===== config.mk =====
export PLATFORM = ihp-sg13g2
export DESIGN_NAME = tlp_framer
export DESIGN_NICKNAME = d
export VERILOG_FILES = /design/src/rtl/tlp_framer.sv
export SDC_FILE = /design/constraint.sdc
export NUM_CORES = 1
export LEC_CHECK = 0
export ABC_AREA = 0
export BUFFER_PORTS_ARGS = -buffer_cell sg13g2_buf_2
export CAP_MARGIN = 20
export CELL_PAD_IN_SITES_DETAIL_PLACEMENT = 1
export CELL_PAD_IN_SITES_GLOBAL_PLACEMENT = 1
export CORE_ASPECT_RATIO = 2
export CORE_UTILIZATION = 49
export CTS_BUF_LIST = sg13g2_buf_16
export DETAILED_ROUTE_END_ITERATION = 6
export PLACE_DENSITY = 0.9
export SLEW_MARGIN = 30
export SYNTH_ARGS = -nofsm -noshare
export SYNTH_HDL_FRONTEND = slang
export SYNTH_SLANG_ARGS = --single-unit

===== constraint.sdc =====
create_clock -name clk -period 2 [get_ports clk]
set_clock_uncertainty 0.05 [all_clocks]
set_input_delay 0.1 -clock clk [delete_from_list [all_inputs] [get_ports clk]]
set_output_delay 0.1 -clock clk [all_outputs]
set_load 0.01 [all_outputs]

===== src/rtl/tlp_framer.sv =====
// TLP framer: wraps each accepted TLP in STP/END K-symbols and streams it out
// one byte per cycle, LSB byte first, with back-to-back frames accepted in EOF.
module tlp_framer #(
  parameter int unsigned TLP_BYTES = 20,
  parameter logic [7:0]  STP_SYM   = 8'hFB,
  parameter logic [7:0]  END_SYM   = 8'hFD
) (
  input  logic                   clk,
  input  logic                   reset,
  input  logic                   tlp_valid,
  input  logic [8*TLP_BYTES-1:0] tlp_data,
  output logic                   tlp_ready,
  output logic [7:0]             data_out,
  output logic                   datak,
  output logic                   busy,
  output logic [7:0]             TLP_count
);

  localparam int unsigned   IdxW    = (TLP_BYTES > 1) ? $clog2(TLP_BYTES) : 1;
  localparam logic [IdxW-1:0] LastIdx = IdxW'(TLP_BYTES - 1);

  typedef enum logic [1:0] {StIdle, StSof, StPayload, StEof} state_e;

  state_e                   state_q;
  logic [IdxW-1:0]          idx_q;
  logic [IdxW-1:0]          idx_next;
  logic [8*TLP_BYTES-1:0]   hold_q;
  logic [7:0]               next_byte;
  logic                     accept;

  assign tlp_ready = !reset && ((state_q == StIdle) || (state_q == StEof));
  assign accept    = tlp_valid && tlp_ready;
  assign idx_next  = idx_q + 1'b1;
  // Only consumed while idx_q < LastIdx, so idx_next is always in range when used.
  assign next_byte = hold_q[8*int'(idx_next) +: 8];

  // Outputs are loaded with the value belonging to the state being entered.
  always_ff @(posedge clk) begin
    if (reset) begin
      state_q   <= StIdle;
      idx_q     <= '0;
      hold_q    <= '0;
      data_out  <= 8'h00;
      datak     <= 1'b0;
      busy      <= 1'b0;
      TLP_count <= 8'h00;
    end else begin
      unique case (state_q)
        StIdle, StEof: begin
          if (state_q == StEof) TLP_count <= TLP_count + 8'd1;
          if (accept) begin
            hold_q   <= tlp_data;
            state_q  <= StSof;
            data_out <= STP_SYM;
            datak    <= 1'b1;
            busy     <= 1'b1;
          end else begin
            state_q  <= StIdle;
            data_out <= 8'h00;
            datak    <= 1'b0;
            busy     <= 1'b0;
          end
        end
        StSof: begin
          state_q  <= StPayload;
          idx_q    <= '0;
          data_out <= hold_q[7:0];
          datak    <= 1'b0;
        end
        StPayload: begin
          if (idx_q == LastIdx) begin
            state_q  <= StEof;
            data_out <= END_SYM;
            datak    <= 1'b1;
          end else begin
            idx_q    <= idx_next;
            data_out <= next_byte;
          end
        end
        default: state_q <= StIdle;
      endcase
    end
  end

endmodule


# Word-level counts from Yosys, hierarchy flattened
# Cells that the tools add are included.
# word_totals
ff_bits	185
inputBits	163
out_inout_bits	19
elab_cells	37
# op_classes
n_addsub	2
n_eq_ne	6
n_shift	1
mux	11
n_reduce_logical	10
# op_table
cell	n
indexed part select 160 x 9 -> 8 bit	1
one-hot mux 8 bit (3 select lines)	1
two-way mux 8 bit	2
one-hot mux 5 bit (2 select lines)	1
adder 8 x 1 -> 8 bit, second input constant	1
one-hot mux 2 bit (3 select lines)	1
AND reduction 2 bit	3
adder 5 x 1 -> 5 bit, second input constant	1
equality test 5 bit, second input constant	1
two-way mux 5 bit	1
equality test 2 bit, second input constant	2
!= test 2 bit, second input constant	2
two-way mux 1 bit	3
one-hot mux 1 bit (3 select lines)	1
equality test 2 x 1 -> 1 bit, second input constant	1
logical AND 1 bit	2
logical NOT 2 bit	1
two-way mux 2 bit	1
nonzero test 2 bit	1
OR reduction 2 bit	1
logical NOT 1 bit	1
logical OR 1 bit	1

# Logic depth before layout (Yosys ltp)
# Gate-level depths: netlist of run 1.
# depth
ltp_word	6
mapped_depth	9
mapped_depth_nobuf	5

# Worst setup path before layout of run 1
# OpenSTA, ideal clock, no wires.
# synth_path
path_type	register to register
from	register idx_q[0]
to	register data_out[1]
setup_time_ns	0.127
t_arrival_ns	1.012
required_ns	1.823
setup_slack_ns	0.811
stages_incl_launch_ff	8
path_buffers	2
period_less_slack_ns	1.189
cell_sequence	dfrbpq_1 > buf_8 > buf_2 > o21ai_1 > o21ai_1 > a21oi_1 > or4_1 > a21oi_1
# synth_via
elab_chain_len	4
elab_cells_between_ends	5
classes_between	add/sub (1); eq/ne (1); shift (1); mux (2)
# synth_lines
element	line	text
start, declared	25	logic [IdxW-1:0] idx_q;
start signal, assigned	76	idx_q <= idx_next;
adder 5 x 1 -> 5 bit	33	assign idx_next = idx_q + 1'b1;
indexed part select 160 x 9 -> 8 bit	35	assign next_byte = hold_q[8*int'(idx_next) +: 8];
two-way mux 8 bit *	71	if (idx_q == LastIdx) begin
one-hot mux 8 bit (3 select lines) *	48	unique case (state_q)
end signal, assigned	67	data_out <= hold_q[7:0];
end signal, assigned	77	data_out <= next_byte;
end, declared	13	output logic [7:0] data_out,
# Mark *: on every way between the ends. The rest lies on a longest branch, timed or not.
# A chain may end at the register's enable or synchronous reset.

# Final worst setup path of run 1
# layout_path
from	input reset
to	register hold_q[36]
# layout_via
elab_chain_len	4
# layout_lines
element	line	text
start, declared	9	input logic reset,
logical NOT 1 bit	31	assign tlp_ready = !reset && ((state_q == StIdle) || (state_q == StEof));
logical AND 1 bit	31	
logical AND 1 bit	32	assign accept = tlp_valid && tlp_ready;
AND reduction 2 bit (no source line)	-	
end signal, assigned	52	hold_q <= tlp_data;
end, declared	27	logic [8*TLP_BYTES-1:0] hold_q;
# Parallel ways exist; a longest one is shown, timed or not.

==> impl_metrics.xml, run 1 <==
<?xml version="1.0" encoding="UTF-8"?>
<metrics>
  <group name="status">
    <metric name="status" unit="">finished with violations</metric>
    <metric name="violations_in_the_final_reports" unit="">max-fanout violations</metric>
  </group>
  <group name="worst_setup_path">
    <metric name="timing.critical_path.slowest_cell_delay" unit="ns">0.37</metric>
    <metric name="worst_path_depth" unit="">9</metric>
    <metric name="critical_path.endpoint_type" unit="">flop</metric>
    <metric name="endpoint" unit="">hold_q[36]</metric>
    <metric name="slowest_cell_on_the_critical_path" unit="">sg13g2_dlygate4sd3_1</metric>
    <metric name="reg2reg_from" unit="">idx_q[1]</metric>
    <metric name="buffers_inverters_on_critical_path" unit="">5</metric>
    <metric name="crit_family" unit="">buffers and inverters</metric>
    <metric name="cp-start-kind" unit="">input port</metric>
    <metric name="worst-endpoint-required" unit="ns">2.09</metric>
    <metric name="crit_path_max_fanout" unit="">8</metric>
    <metric name="crit_start" unit="">reset</metric>
    <metric name="arr_time_crit_path" unit="ns">1.98</metric>
    <metric name="cp_common_cell" unit="">sg13g2_buf_1</metric>
    <metric name="setup.reg_to_reg.worst_slack" unit="ns">0.20</metric>
    <metric name="timing_worst_setup_path_type" unit="">input port to flop</metric>
    <metric name="crit_path_cell_trace" unit="">dlygate4sd3_1 &gt; buf_2 &gt; nor2b_1 &gt; and3_1 &gt; buf_8 &gt; buf_1 &gt; buf_1 &gt; nand2_1 &gt; o21ai_1</metric>
    <metric name="timing.reg2reg.worst_path_depth" unit="">6</metric>
    <metric name="critical_register_to_register_path_endpoint" unit="">data_out[4]</metric>
  </group>
  <group name="pwr">
    <metric name="fin_total_pwr" unit="uW">11900</metric>
    <metric name="power.density_cell_area" unit="nW/um^2">473</metric>
    <metric name="ir_worst_vdd" unit="mV">8.43</metric>
    <metric name="static-leakage-power" unit="uW">0.605</metric>
  </group>
  <group name="logic_synthesis">
    <metric name="ys_warn_count" unit="">1</metric>
    <metric name="simple_gate_portion_of_the_synthesized_area" unit="%">19.5</metric>
    <metric name="syn-instance-count" unit="">964</metric>
    <metric name="synthesis.area" unit="sq um">17200</metric>
    <metric name="ys_seq_elements" unit="">184</metric>
    <metric name="synth_top_area_share" unit="%">52.4</metric>
    <metric name="synth_cell_types" unit="">32</metric>
    <metric name="compound_gate_fraction_of_synth_area" unit="%">11.6</metric>
    <metric name="synthXorXnorAreaFrac" unit="%">1.01</metric>
    <metric name="seq_area_frac_synth" unit="%">52.4</metric>
    <metric name="synth.largest_area_cell" unit="">sg13g2_dfrbpq_1</metric>
    <metric name="post_synth_mux_area_share" unit="%">10.7</metric>
    <metric name="syn-mean-instance-area" unit="sq um">17.8</metric>
    <metric name="synth_comb_area_leader" unit="">simple AND/OR/NAND/NOR gates</metric>
    <metric name="ys_top_cells_by_area" unit="">sg13g2_dfrbpq_1 52%, sg13g2_o21ai_1 9.3%, sg13g2_nand2b_1 8.9%, sg13g2_mux4_1 7.5%, sg13g2_nand2_1 7.3%</metric>
  </group>
  <group name="global_route">
    <metric name="grt_pass1_wl" unit="um">88400</metric>
    <metric name="first_global_vias" unit="">10100</metric>
    <metric name="initial_antenna_violation_count" unit="">1</metric>
    <metric name="pin_count_of_the_biggest_net_entering_global_routing" unit="">17</metric>
    <metric name="grt.metal3_usage" unit="%">18.8</metric>
    <metric name="groute.layer.metal4.usage" unit="%">2.23</metric>
    <metric name="globalRoute.totalOverflow" unit="">0</metric>
    <metric name="groute.usage.overall" unit="%">16.5</metric>
    <metric name="metal2_usage" unit="%">49.0</metric>
    <metric name="most_congested_layer_reported_by_global_routing" unit="">Metal2</metric>
  </group>
  <group name="detailed_routing">
    <metric name="wl" unit="um">61600</metric>
    <metric name="avgRoutedWirePerCell" unit="um">39.0</metric>
    <metric name="drc_errors" unit="">0</metric>
    <metric name="iteration_count_of_the_initial_detailed_routing_pass" unit="">5</metric>
    <metric name="route.detailed.vias_per_inst" unit="">6.60</metric>
    <metric name="num_vias" unit="">10400</metric>
    <metric name="final_antenna_net_count" unit="">0</metric>
    <metric name="drt-initial-drc-count" unit="">1050</metric>
  </group>
  <group name="finish">
    <metric name="nNetsFinal" unit="">1735</metric>
    <metric name="syn2layout_area_growth" unit="%">46.4</metric>
    <metric name="num-fill-cells" unit="">2045</metric>
    <metric name="final_non_filler_cells" unit="">1579</metric>
    <metric name="layout-drive-gt1-share" unit="%">15.1</metric>
    <metric name="multi_input_comb_area" unit="sq um">7360</metric>
    <metric name="register_area" unit="sq um">9010</metric>
  </group>
  <group name="clock_tree">
    <metric name="path_clk_slew" unit="ns">0.02</metric>
    <metric name="clock_tree.root_cell" unit="">sg13g2_buf_16</metric>
    <metric name="gates_resized_cts_repair" unit="">0</metric>
    <metric name="clock_tree_from_tritoncts" unit="">built</metric>
    <metric name="cts_num_sinks" unit="">184</metric>
    <metric name="cts-root-to-sink-buffers" unit="">3</metric>
    <metric name="cts-buffers-inserted" unit="">49</metric>
    <metric name="insertion_delay" unit="ns">0.30</metric>
    <metric name="htreeDepth" unit="">5</metric>
  </group>
  <group name="floorplanning">
    <metric name="coreArea" unit="sq um">34400</metric>
    <metric name="fp-row-count" unit="">69</metric>
    <metric name="effective_utilization_at_floorplan" unit="%">49.9</metric>
    <metric name="tapcell.inserted" unit="">0</metric>
    <metric name="io_count" unit="">182</metric>
    <metric name="floorplan.die.width" unit="um">167</metric>
    <metric name="dieArea" unit="sq um">50200</metric>
    <metric name="die_height" unit="um">300</metric>
  </group>
  <group name="timing">
    <metric name="report.final.hold_viol_count" unit="">0</metric>
    <metric name="clock.fmax" unit="GHz">0.530</metric>
    <metric name="setup_viol" unit="">0</metric>
    <metric name="hold-worst-slack" unit="ns">0.174</metric>
    <metric name="finalCritPeriodShare" unit="%">94.3</metric>
    <metric name="worst_slew_pin_slew" unit="ns">0.541</metric>
    <metric name="period_minus_slack" unit="ns">1.89</metric>
    <metric name="setup_tns" unit="ns">0</metric>
    <metric name="relSlewSlack" unit="%">78.4</metric>
    <metric name="number_of_max_fanout_violations_in_the_final_report" unit="">1</metric>
    <metric name="drv_slew" unit="">0</metric>
    <metric name="rsz0062_at_grt" unit="">false</metric>
  </group>
  <group name="flow_run">
    <metric name="drv_cap" unit="">0</metric>
  </group>
  <group name="hold_path">
    <metric name="hold_path_class" unit="">input port to flop</metric>
  </group>
  <group name="place">
    <metric name="placed_cells_incl_taps" unit="">1360</metric>
    <metric name="placed_wire_length_estimate_after_detailed_placement" unit="um">31900</metric>
    <metric name="routabilityCongestion" unit="">0.532</metric>
    <metric name="number_of_buffer_cells_added_on_primary_ports" unit="">181</metric>
  </group>
</metrics>
[kinds of logic after synthesis]
family	after synthesis
AOI/OAI and AO/OA	211
xor gates and xnor gates	12
buffers and inverters	92
DFF	184
muxes	64
other	1
and+or+nand+nor	400
[sequential cells by signal, indices dropped and copies added, names as in the netlist]
name and flops:
data_out 8, TLP_count 8, idx_q 5, busy 1, hold_q 160, state_q 2
[final cells by class]
cell class | count | area share (%)
tie | 184 | 5.31
multi-input combinational | 687 | 29.2
antenna | 1 | 0.0216
clock inverter | 8 | 0.173
timing repair buffer | 460 | 20.5
sequential | 184 | 35.8
inverter | 6 | 0.130
clock buffer | 49 | 8.83
[layout by cell type (no fill, tap or decap), drive strengths merged, types with 3 or more instances in the layout]
cell type	n
tiehi	184
dfrbpq	184
and2	4
xnor2	6
mux4	34
xor2	6
mux2	30
nand4	3
a221oi	12
nor4	4
nand2	174
and3	3
nor3	4
nor2	17
o21ai	177
a22oi	7
nor2b	12
dlygate4sd3	161
a21oi	14
nand2b	168
inv	14
nand3	8
buf	348
[cell usage after synthesis, drive strengths merged]
cell,number
a221oi,12
tiehi,1
mux4,34
nor2,17
or2,1
a21oi,14
and2,4
xor2,6
nor3,4
nor2b,12
and4,1
a22oi,7
inv,6
nand2b,168
a21o,1
nand2,174
buf,86
or4,1
nand3,8
and3,3
nand4,3
dfrbpq,184
mux2,30
xnor2,6
o21ai,177
nor4,4
[tightest hold or removal path: cells and delay by family]
| family | cells | cell delay [ns] |
|---|---|---|
| buffers and inverters | 1 | 0.07 |
| AOI/OAI and AO/OA | 1 | 0.15 |
| and+or+nand+nor | 2 | 0.16 |
[layer usage]
metal | vias to the layer above | share of wire, % | wire length, um
Metal1 | 4506 | - | -
Metal2 | 5274 | 56 | 34600
Metal3 | 638 | 34 | 21000
Metal4 | 6 | 9.6 | 5920
Metal5 | - | 0.054 | 33
[metrics by stage]
stage | area [sq um] | setup slack, ns | utilization (%)
detailed placement | 20300 | 0.366 | 58.9
global placement | 20300 | 0.364 | 58.9
finish | 25200 | 0.115 | 73.1
global route | 25200 | 0.0188 | 73.1
CTS | 25200 | 0.253 | 73.1
floorplan | 18500 | 0.811 | -
[power by group]
group	internal [uW]	switching, uW
Sequential	5390	156
Clock	3570	1600
Combinational	594	594
Total	9550	2350
[timing repair]
action / in CTS / in global routing
setup buffers: 0 / 0
hold endpoints to repair: 165 / 0
hold buffers: 161 / 0
[worst min-delay path by stage]
stage / slack (ns) / endpoint / cells after the start / startpoint
2_1_floorplan: 0.15 / hold_q[0] / 2 / tlp_data[0]
3_3_place_gp: 0.21 / hold_q[79] / 3 / tlp_data[79]
3_5_place_dp: 0.21 / hold_q[48] / 3 / tlp_data[48]
4_1_cts: 0.13 / state_q[0] / 4 / tlp_valid
5_1_grt: 0.16 / state_q[0] / 4 / tlp_valid
6_report: 0.17 / state_q[0] / 4 / tlp_valid
(Power assumes the default switching activity.)
==> run 2, diff against run 1 <==
CORE_UTILIZATION = 42   (was 49)
PLACE_DENSITY = 0.79   (was 0.9)
==> run 2 against run 1 <==
  * Sequential cell count unchanged
  * Wire length is 20% lower
  * Sequential power hardly changed
  * Critical path type is now flop to flop
  * Global-route usage shrank 4.8 points
  * The flow still finishes with violations (max-fanout violations)
  * Via count is 14% lower
  * Non-clock buffer count increased by 5
  * First-iteration DRC count fell by 53%
  * Core utilization down 11 points
==> impl_metrics.xml, run 2 (synthesis gave the netlist of run 1 again) <==
<?xml version="1.0" encoding="UTF-8"?>
<metrics>
  <group name="timing">
    <metric name="drv_slew" unit="">0</metric>
    <metric name="worst_slew_pin_slew" unit="ns">0.490</metric>
    <metric name="rsz0062_at_grt" unit="">false</metric>
    <metric name="period_minus_slack" unit="ns">1.78</metric>
    <metric name="setup_tns" unit="ns">0</metric>
    <metric name="relSlewSlack" unit="%">80.5</metric>
    <metric name="setup_viol" unit="">0</metric>
    <metric name="report.final.hold_viol_count" unit="">0</metric>
    <metric name="number_of_max_fanout_violations_in_the_final_report" unit="">1</metric>
    <metric name="finalCritPeriodShare" unit="%">89.2</metric>
    <metric name="clock.fmax" unit="GHz">0.560</metric>
    <metric name="finalWorstSetupSlack" unit="ns">0.216</metric>
  </group>
  <group name="finish">
    <metric name="reg_top3" unit="">hold_q: 160 flops, TLP_count: 8 flops, data_out: 8 flops</metric>
    <metric name="mostFrequentLayoutCells" unit="">196 x sg13g2_buf_2, 184 x sg13g2_dfrbpq_1, 184 x sg13g2_tiehi, 177 x sg13g2_o21ai_1, 173 x sg13g2_nand2_1</metric>
    <metric name="syn2layout_area_growth" unit="%">47.0</metric>
    <metric name="diodes" unit="">0</metric>
    <metric name="nNetsFinal" unit="">1740</metric>
    <metric name="finish.instance_area" unit="sq um">25300</metric>
    <metric name="largest_reg_flops" unit="">160</metric>
    <metric name="layout_commonest_cell" unit="">sg13g2_buf_2</metric>
    <metric name="layout-drive-gt1-share" unit="%">16.1</metric>
    <metric name="fin_util" unit="%">62.5</metric>
    <metric name="num-fill-cells" unit="">2538</metric>
    <metric name="largest_register" unit="">hold_q</metric>
    <metric name="final_non_filler_cells" unit="">1583</metric>
  </group>
  <group name="global_route">
    <metric name="globalRoute.totalOverflow" unit="">0</metric>
    <metric name="groute.usage.overall" unit="%">11.7</metric>
    <metric name="pin_count_of_the_biggest_net_entering_global_routing" unit="">17</metric>
    <metric name="initial_antenna_violation_count" unit="">0</metric>
    <metric name="grt_pass1_wl" unit="um">73100</metric>
    <metric name="first_global_vias" unit="">9421</metric>
  </group>
  <group name="worst_setup_path">
    <metric name="crit_family" unit="">buffers and inverters</metric>
    <metric name="timing.critical_path.slowest_cell_delay" unit="ns">0.30</metric>
    <metric name="cp-start-kind" unit="">flop</metric>
    <metric name="cp_common_cell" unit="">sg13g2_buf_1</metric>
    <metric name="arr_time_crit_path" unit="ns">1.89</metric>
    <metric name="crit_path_cell_trace" unit="">buf_1 &gt; nand2b_1 &gt; and3_1 &gt; buf_2 &gt; buf_8 &gt; buf_1 &gt; buf_1 &gt; nand2_1 &gt; o21ai_1</metric>
    <metric name="slowest_cell_on_the_critical_path" unit="">sg13g2_and3_1</metric>
    <metric name="timing_worst_setup_path_type" unit="">flop to flop</metric>
    <metric name="crit_path_max_fanout" unit="">8</metric>
    <metric name="critical_path.endpoint_type" unit="">flop</metric>
    <metric name="buffers_inverters_on_critical_path" unit="">5</metric>
    <metric name="worst-endpoint-required" unit="ns">2.11</metric>
  </group>
  <group name="floorplanning">
    <metric name="floorplan.die.width" unit="um">178</metric>
    <metric name="dieArea" unit="sq um">57200</metric>
    <metric name="effective_utilization_at_floorplan" unit="%">42.5</metric>
    <metric name="die_height" unit="um">321</metric>
    <metric name="tapcell.inserted" unit="">0</metric>
    <metric name="fp-row-count" unit="">75</metric>
    <metric name="coreArea" unit="sq um">40400</metric>
    <metric name="io_count" unit="">182</metric>
  </group>
  <group name="place">
    <metric name="routabilityCongestion" unit="">0.524</metric>
    <metric name="number_of_buffer_cells_added_on_primary_ports" unit="">181</metric>
    <metric name="dp_worst_setup_slack" unit="ns">0.269</metric>
    <metric name="placed_wire_length_estimate_after_detailed_placement" unit="um">32400</metric>
    <metric name="placed_cell_area" unit="sq um">20400</metric>
    <metric name="placed_cells_incl_taps" unit="">1366</metric>
  </group>
  <group name="pwr">
    <metric name="cell_internal_pwr" unit="uW">9560</metric>
    <metric name="switching_portion_of_total_power" unit="%">18.0</metric>
    <metric name="clock_share_of_power" unit="%">42.9</metric>
    <metric name="power.density_cell_area" unit="nW/um^2">461</metric>
    <metric name="p_sw" unit="uW">2100</metric>
    <metric name="static-leakage-power" unit="uW">0.992</metric>
    <metric name="seq_power_share" unit="%">47.4</metric>
    <metric name="ir_worst_vdd" unit="mV">16.5</metric>
    <metric name="combinationalPowerShare" unit="%">9.6</metric>
  </group>
  <group name="clock_tree">
    <metric name="cts-root-to-sink-buffers" unit="">3</metric>
    <metric name="htreeDepth" unit="">5</metric>
    <metric name="gates_resized_cts_repair" unit="">0</metric>
    <metric name="clock_tree_from_tritoncts" unit="">built</metric>
    <metric name="cts_setup_buffers" unit="">0</metric>
    <metric name="cts_num_sinks" unit="">184</metric>
    <metric name="path_clk_slew" unit="ns">0.02</metric>
    <metric name="cts_hold_buf" unit="">160</metric>
    <metric name="cts-buffers-inserted" unit="">49</metric>
    <metric name="clock_tree.root_cell" unit="">sg13g2_buf_16</metric>
    <metric name="insertion_delay" unit="ns">0.30</metric>
  </group>
  <group name="detailed_routing">
    <metric name="final_antenna_net_count" unit="">0</metric>
    <metric name="dr_wl_metal3" unit="um">17300</metric>
    <metric name="metal2_length" unit="um">29700</metric>
    <metric name="num_vias" unit="">8956</metric>
    <metric name="drt-initial-drc-count" unit="">496</metric>
    <metric name="avgRoutedWirePerCell" unit="um">31.1</metric>
    <metric name="routed-wl-metal4" unit="um">2300</metric>
    <metric name="wl" unit="um">49300</metric>
    <metric name="drc_errors" unit="">0</metric>
    <metric name="route.detailed.vias_per_inst" unit="">5.66</metric>
    <metric name="iteration_count_of_the_initial_detailed_routing_pass" unit="">4</metric>
  </group>
  <group name="status">
    <metric name="status" unit="">finished with violations</metric>
    <metric name="violations_in_the_final_reports" unit="">max-fanout violations</metric>
  </group>
  <group name="flow_run">
    <metric name="drv_cap" unit="">0</metric>
  </group>
  <group name="hold_path">
    <metric name="hold_path_class" unit="">input port to flop</metric>
  </group>
</metrics>
## run 2: cell count changes in the layout (fill, tap and decap cells not counted), sizes merged
cell,change
buf,+6
antennanp,-1
dlygate4sd3,-1
## run 2: area by class of cell
type	instances	area [sq um]	area share, %
clock buffers	49	2220	8.79
clock inverters	8	43.5	0.172
inverters	6	32.7	0.129
multi-input cells	687	7360	29.1
flip-flops and latches	184	9010	35.7
tie cells	184	1340	5.28
repair buffers	465	5270	20.9
## run 2: worst paths after layout
check	start	end	slack, ns	cells past startpoint
worst min-delay path	reset	idx_q[2]	0.1	3
worst max register to register	state_q[0]	hold_q[69]	0.22	9
worst min register to register	hold_q[115]	hold_q[115]	0.25	2
worst max-delay path	state_q[0]	hold_q[69]	0.22	9
## run 2: through the flow
stage	hold WS [ns]	total power (uW)
floorplan	0.146	6070
global placement	0.210	6400
detailed placement	0.215	6430
CTS	0.0760	11600
global route	0.0906	12000
finish	0.0980	11700
## run 2: power groups by stage
stage                     Combinational (uW)  Sequential, uW  Clock (uW)
final                                   1120            5530        5010
after global routing                    1220            5550        5200
after CTS                               1080            5520        4990
after detailed placement                 878            5550           0
after global placement                   859            5540           0
after floorplan                          572            5500           0
## run 2: metal layers
| layer | share of wire (%) | global-route usage [%] | up-vias |
|---|---|---|---|
| Metal1 | - | - | 4507 |
| Metal2 | 60 | 33.2 | 4235 |
| Metal5 | 0 | 0 | - |
| Metal4 | 4.7 | 1.01 | 0 |
| Metal3 | 35 | 14.4 | 214 |
## run 2: worst min-delay path, stage by stage
cell and delay, ns:
sg13g2_buf_2 0.09, sg13g2_buf_1 0.15, sg13g2_a21oi_1 0.06
==> run 3, diff against run 2 <==
CAP_MARGIN = 0   (was 20)
clock period = 2.1 ns   (was 2 ns; I/O delays follow)
==> run 3 against run 2 <==
  * The flow still finishes with violations (max-fanout violations)
  * Die area stayed put
  * Sequential share of layout area grew 0.13 points
  * Worst setup slack gained 0.11 ns
  * Largest power group unchanged
  * Critical endpoint is now hold_q[16]
==> impl_metrics.xml, run 3 (synthesis gave the netlist of run 1 again) <==
<?xml version="1.0" encoding="UTF-8"?>
<metrics>
  <group name="status">
    <metric name="status" unit="">finished with violations</metric>
    <metric name="violations_in_the_final_reports" unit="">max-fanout violations</metric>
  </group>
  <group name="detailed_routing">
    <metric name="metal2_length" unit="um">30600</metric>
    <metric name="routed-wl-metal4" unit="um">3010</metric>
    <metric name="dr.max_layer_used" unit="">Metal4</metric>
    <metric name="iteration_count_of_the_initial_detailed_routing_pass" unit="">6</metric>
    <metric name="dr_wl_metal3" unit="um">17700</metric>
    <metric name="drt-initial-drc-count" unit="">642</metric>
    <metric name="final_antenna_net_count" unit="">0</metric>
    <metric name="route.detailed.vias_per_inst" unit="">5.82</metric>
    <metric name="wl" unit="um">51300</metric>
    <metric name="avgRoutedWirePerCell" unit="um">32.5</metric>
    <metric name="drc_errors" unit="">0</metric>
    <metric name="num_vias" unit="">9197</metric>
  </group>
  <group name="global_route">
    <metric name="pin_count_of_the_biggest_net_entering_global_routing" unit="">17</metric>
    <metric name="groute.usage.overall" unit="%">12.2</metric>
    <metric name="first_global_vias" unit="">9560</metric>
    <metric name="initial_antenna_violation_count" unit="">0</metric>
    <metric name="globalRoute.totalOverflow" unit="">0</metric>
    <metric name="grt_pass1_wl" unit="um">75700</metric>
  </group>
  <group name="floorplanning">
    <metric name="floorplan.die.width" unit="um">178</metric>
    <metric name="io_count" unit="">182</metric>
    <metric name="coreArea" unit="sq um">40400</metric>
    <metric name="tapcell.inserted" unit="">0</metric>
    <metric name="dieArea" unit="sq um">57200</metric>
    <metric name="effective_utilization_at_floorplan" unit="%">42.5</metric>
    <metric name="fp-row-count" unit="">75</metric>
    <metric name="die_height" unit="um">321</metric>
  </group>
  <group name="place">
    <metric name="placed_cell_area" unit="sq um">20300</metric>
    <metric name="placed_wire_length_estimate_after_detailed_placement" unit="um">33300</metric>
    <metric name="number_of_buffer_cells_added_on_primary_ports" unit="">181</metric>
    <metric name="routabilityCongestion" unit="">0.522</metric>
  </group>
  <group name="worst_setup_path">
    <metric name="arr_time_crit_path" unit="ns">1.89</metric>
    <metric name="timing_worst_setup_path_type" unit="">flop to flop</metric>
    <metric name="reg2reg_from" unit="">state_q[1]</metric>
    <metric name="cp-start-kind" unit="">flop</metric>
    <metric name="critical_path.endpoint_type" unit="">flop</metric>
    <metric name="timing.reg2reg.worst_path_depth" unit="">8</metric>
    <metric name="worst-endpoint-required" unit="ns">2.22</metric>
    <metric name="crit_path_max_fanout" unit="">8</metric>
    <metric name="setup.reg_to_reg.worst_slack" unit="ns">0.32</metric>
    <metric name="critical_register_to_register_path_endpoint" unit="">hold_q[16]</metric>
  </group>
  <group name="clock_tree">
    <metric name="cts_setup_buffers" unit="">0</metric>
    <metric name="path_clk_slew" unit="ns">0.02</metric>
    <metric name="cts-root-to-sink-buffers" unit="">3</metric>
    <metric name="cts-buffers-inserted" unit="">49</metric>
    <metric name="clock_tree_from_tritoncts" unit="">built</metric>
    <metric name="htreeDepth" unit="">5</metric>
    <metric name="cts_num_sinks" unit="">184</metric>
    <metric name="insertion_delay" unit="ns">0.30</metric>
    <metric name="clock_tree.root_cell" unit="">sg13g2_buf_16</metric>
  </group>
  <group name="hold_path">
    <metric name="hold-path-cell-count" unit="">3</metric>
    <metric name="hold_path_class" unit="">input port to flop</metric>
    <metric name="timing.hold.worst_endpoint" unit="">hold_q[7]</metric>
    <metric name="worst_hold_startpoint" unit="">reset</metric>
  </group>
  <group name="finish">
    <metric name="largest_register" unit="">hold_q</metric>
    <metric name="finish.instance_area" unit="sq um">25200</metric>
    <metric name="diodes" unit="">0</metric>
    <metric name="nNetsFinal" unit="">1736</metric>
    <metric name="syn2layout_area_growth" unit="%">46.5</metric>
    <metric name="layout_commonest_cell" unit="">sg13g2_buf_2</metric>
    <metric name="reg_top3" unit="">hold_q: 160 flops, TLP_count: 8 flops, data_out: 8 flops</metric>
    <metric name="layout-drive-gt1-share" unit="%">16.0</metric>
    <metric name="mostFrequentLayoutCells" unit="">197 x sg13g2_buf_2, 184 x sg13g2_dfrbpq_1, 184 x sg13g2_tiehi, 177 x sg13g2_o21ai_1, 173 x sg13g2_nand2_1</metric>
    <metric name="largest_reg_flops" unit="">160</metric>
  </group>
  <group name="timing">
    <metric name="relSlewSlack" unit="%">82.5</metric>
    <metric name="worst_slew_pin_slew" unit="ns">0.438</metric>
    <metric name="setup_viol" unit="">0</metric>
    <metric name="period_minus_slack" unit="ns">1.78</metric>
    <metric name="number_of_max_fanout_violations_in_the_final_report" unit="">1</metric>
    <metric name="drv_slew" unit="">0</metric>
    <metric name="clock.fmax" unit="GHz">0.562</metric>
    <metric name="finalCritPeriodShare" unit="%">84.7</metric>
    <metric name="report.final.hold_viol_count" unit="">0</metric>
    <metric name="setup_tns" unit="ns">0</metric>
    <metric name="rsz0062_at_grt" unit="">false</metric>
  </group>
  <group name="pwr">
    <metric name="ir_worst_vdd" unit="mV">6.13</metric>
    <metric name="power.density_cell_area" unit="nW/um^2">443</metric>
    <metric name="static-leakage-power" unit="uW">0.997</metric>
    <metric name="fin_total_pwr" unit="uW">11100</metric>
  </group>
  <group name="flow_run">
    <metric name="drv_cap" unit="">0</metric>
  </group>
</metrics>
==> run 3: changes by cell type in the layout (fill, tap and decap cells not counted), sizes merged <==
cell,before,now
buf,354,350
==> run 3: stage by stage <==
stage / instances / setup WS (ns) / utilization, % / hold slack, ns
4_1_cts: 1579 / 0.329 / 62.3 / 0.00421
3_3_place_gp: 1362 / 0.374 / 50.2 / 0.217
3_5_place_dp: 1362 / 0.352 / 50.2 / 0.219
6_report: 1579 / 0.322 / 62.3 / 0.0395
2_1_floorplan: 1147 / 0.911 / - / 0.151
5_1_grt: 1579 / 0.203 / 62.3 / 0.00429
==> run 3: how the worst max path moves through the flow <==
stage | start | endpoint | slack, ns
after floorplan | idx_q[0] | data_out[1] | 0.91
after global placement | state_q[1] | hold_q[16] | 0.37
after detailed placement | state_q[1] | hold_q[16] | 0.35
after CTS | state_q[1] | hold_q[16] | 0.33
after global routing | state_q[1] | hold_q[96] | 0.20
final | state_q[1] | hold_q[16] | 0.32
==> run 3: timing repair <==
action	4_1_cts	5_1_grt
hold buffers	160	0
resized for setup	0	0
hold endpoints to repair	160	0
==> run 3: metal layers <==
layer	vias up	global-route usage [%]
Metal4	0	0.987
Metal2	4372	35.0
Metal5	-	0
Metal1	4511	-
Metal3	314	14.8
==> run 3: critical path, stage by stage (launching register included) <==
cell and delay (ns):
sg13g2_dfrbpq_1 0.24, sg13g2_buf_2 0.15, sg13g2_nand2b_1 0.13, sg13g2_and3_1 0.35, sg13g2_buf_2 0.20, sg13g2_buf_1 0.14, sg13g2_buf_1 0.20, sg13g2_nand2_1 0.13
sg13g2_o21ai_1 0.06
==> run 3: final cells by class <==
type	instances	area, sq um
multi-input cells	687	7360
tie cells	184	1340
clock buffers	49	2220
fillers	2533	15200
repair buffers	461	5180
inverters	6	32.7
flip-flops and latches	184	9010
clock inverters	8	43.5
==> run 3: where the power goes <==
group	internal, uW	switching, uW
Sequential	5130	143
Combinational	571	498
Clock	3390	1410
Total	9100	2050
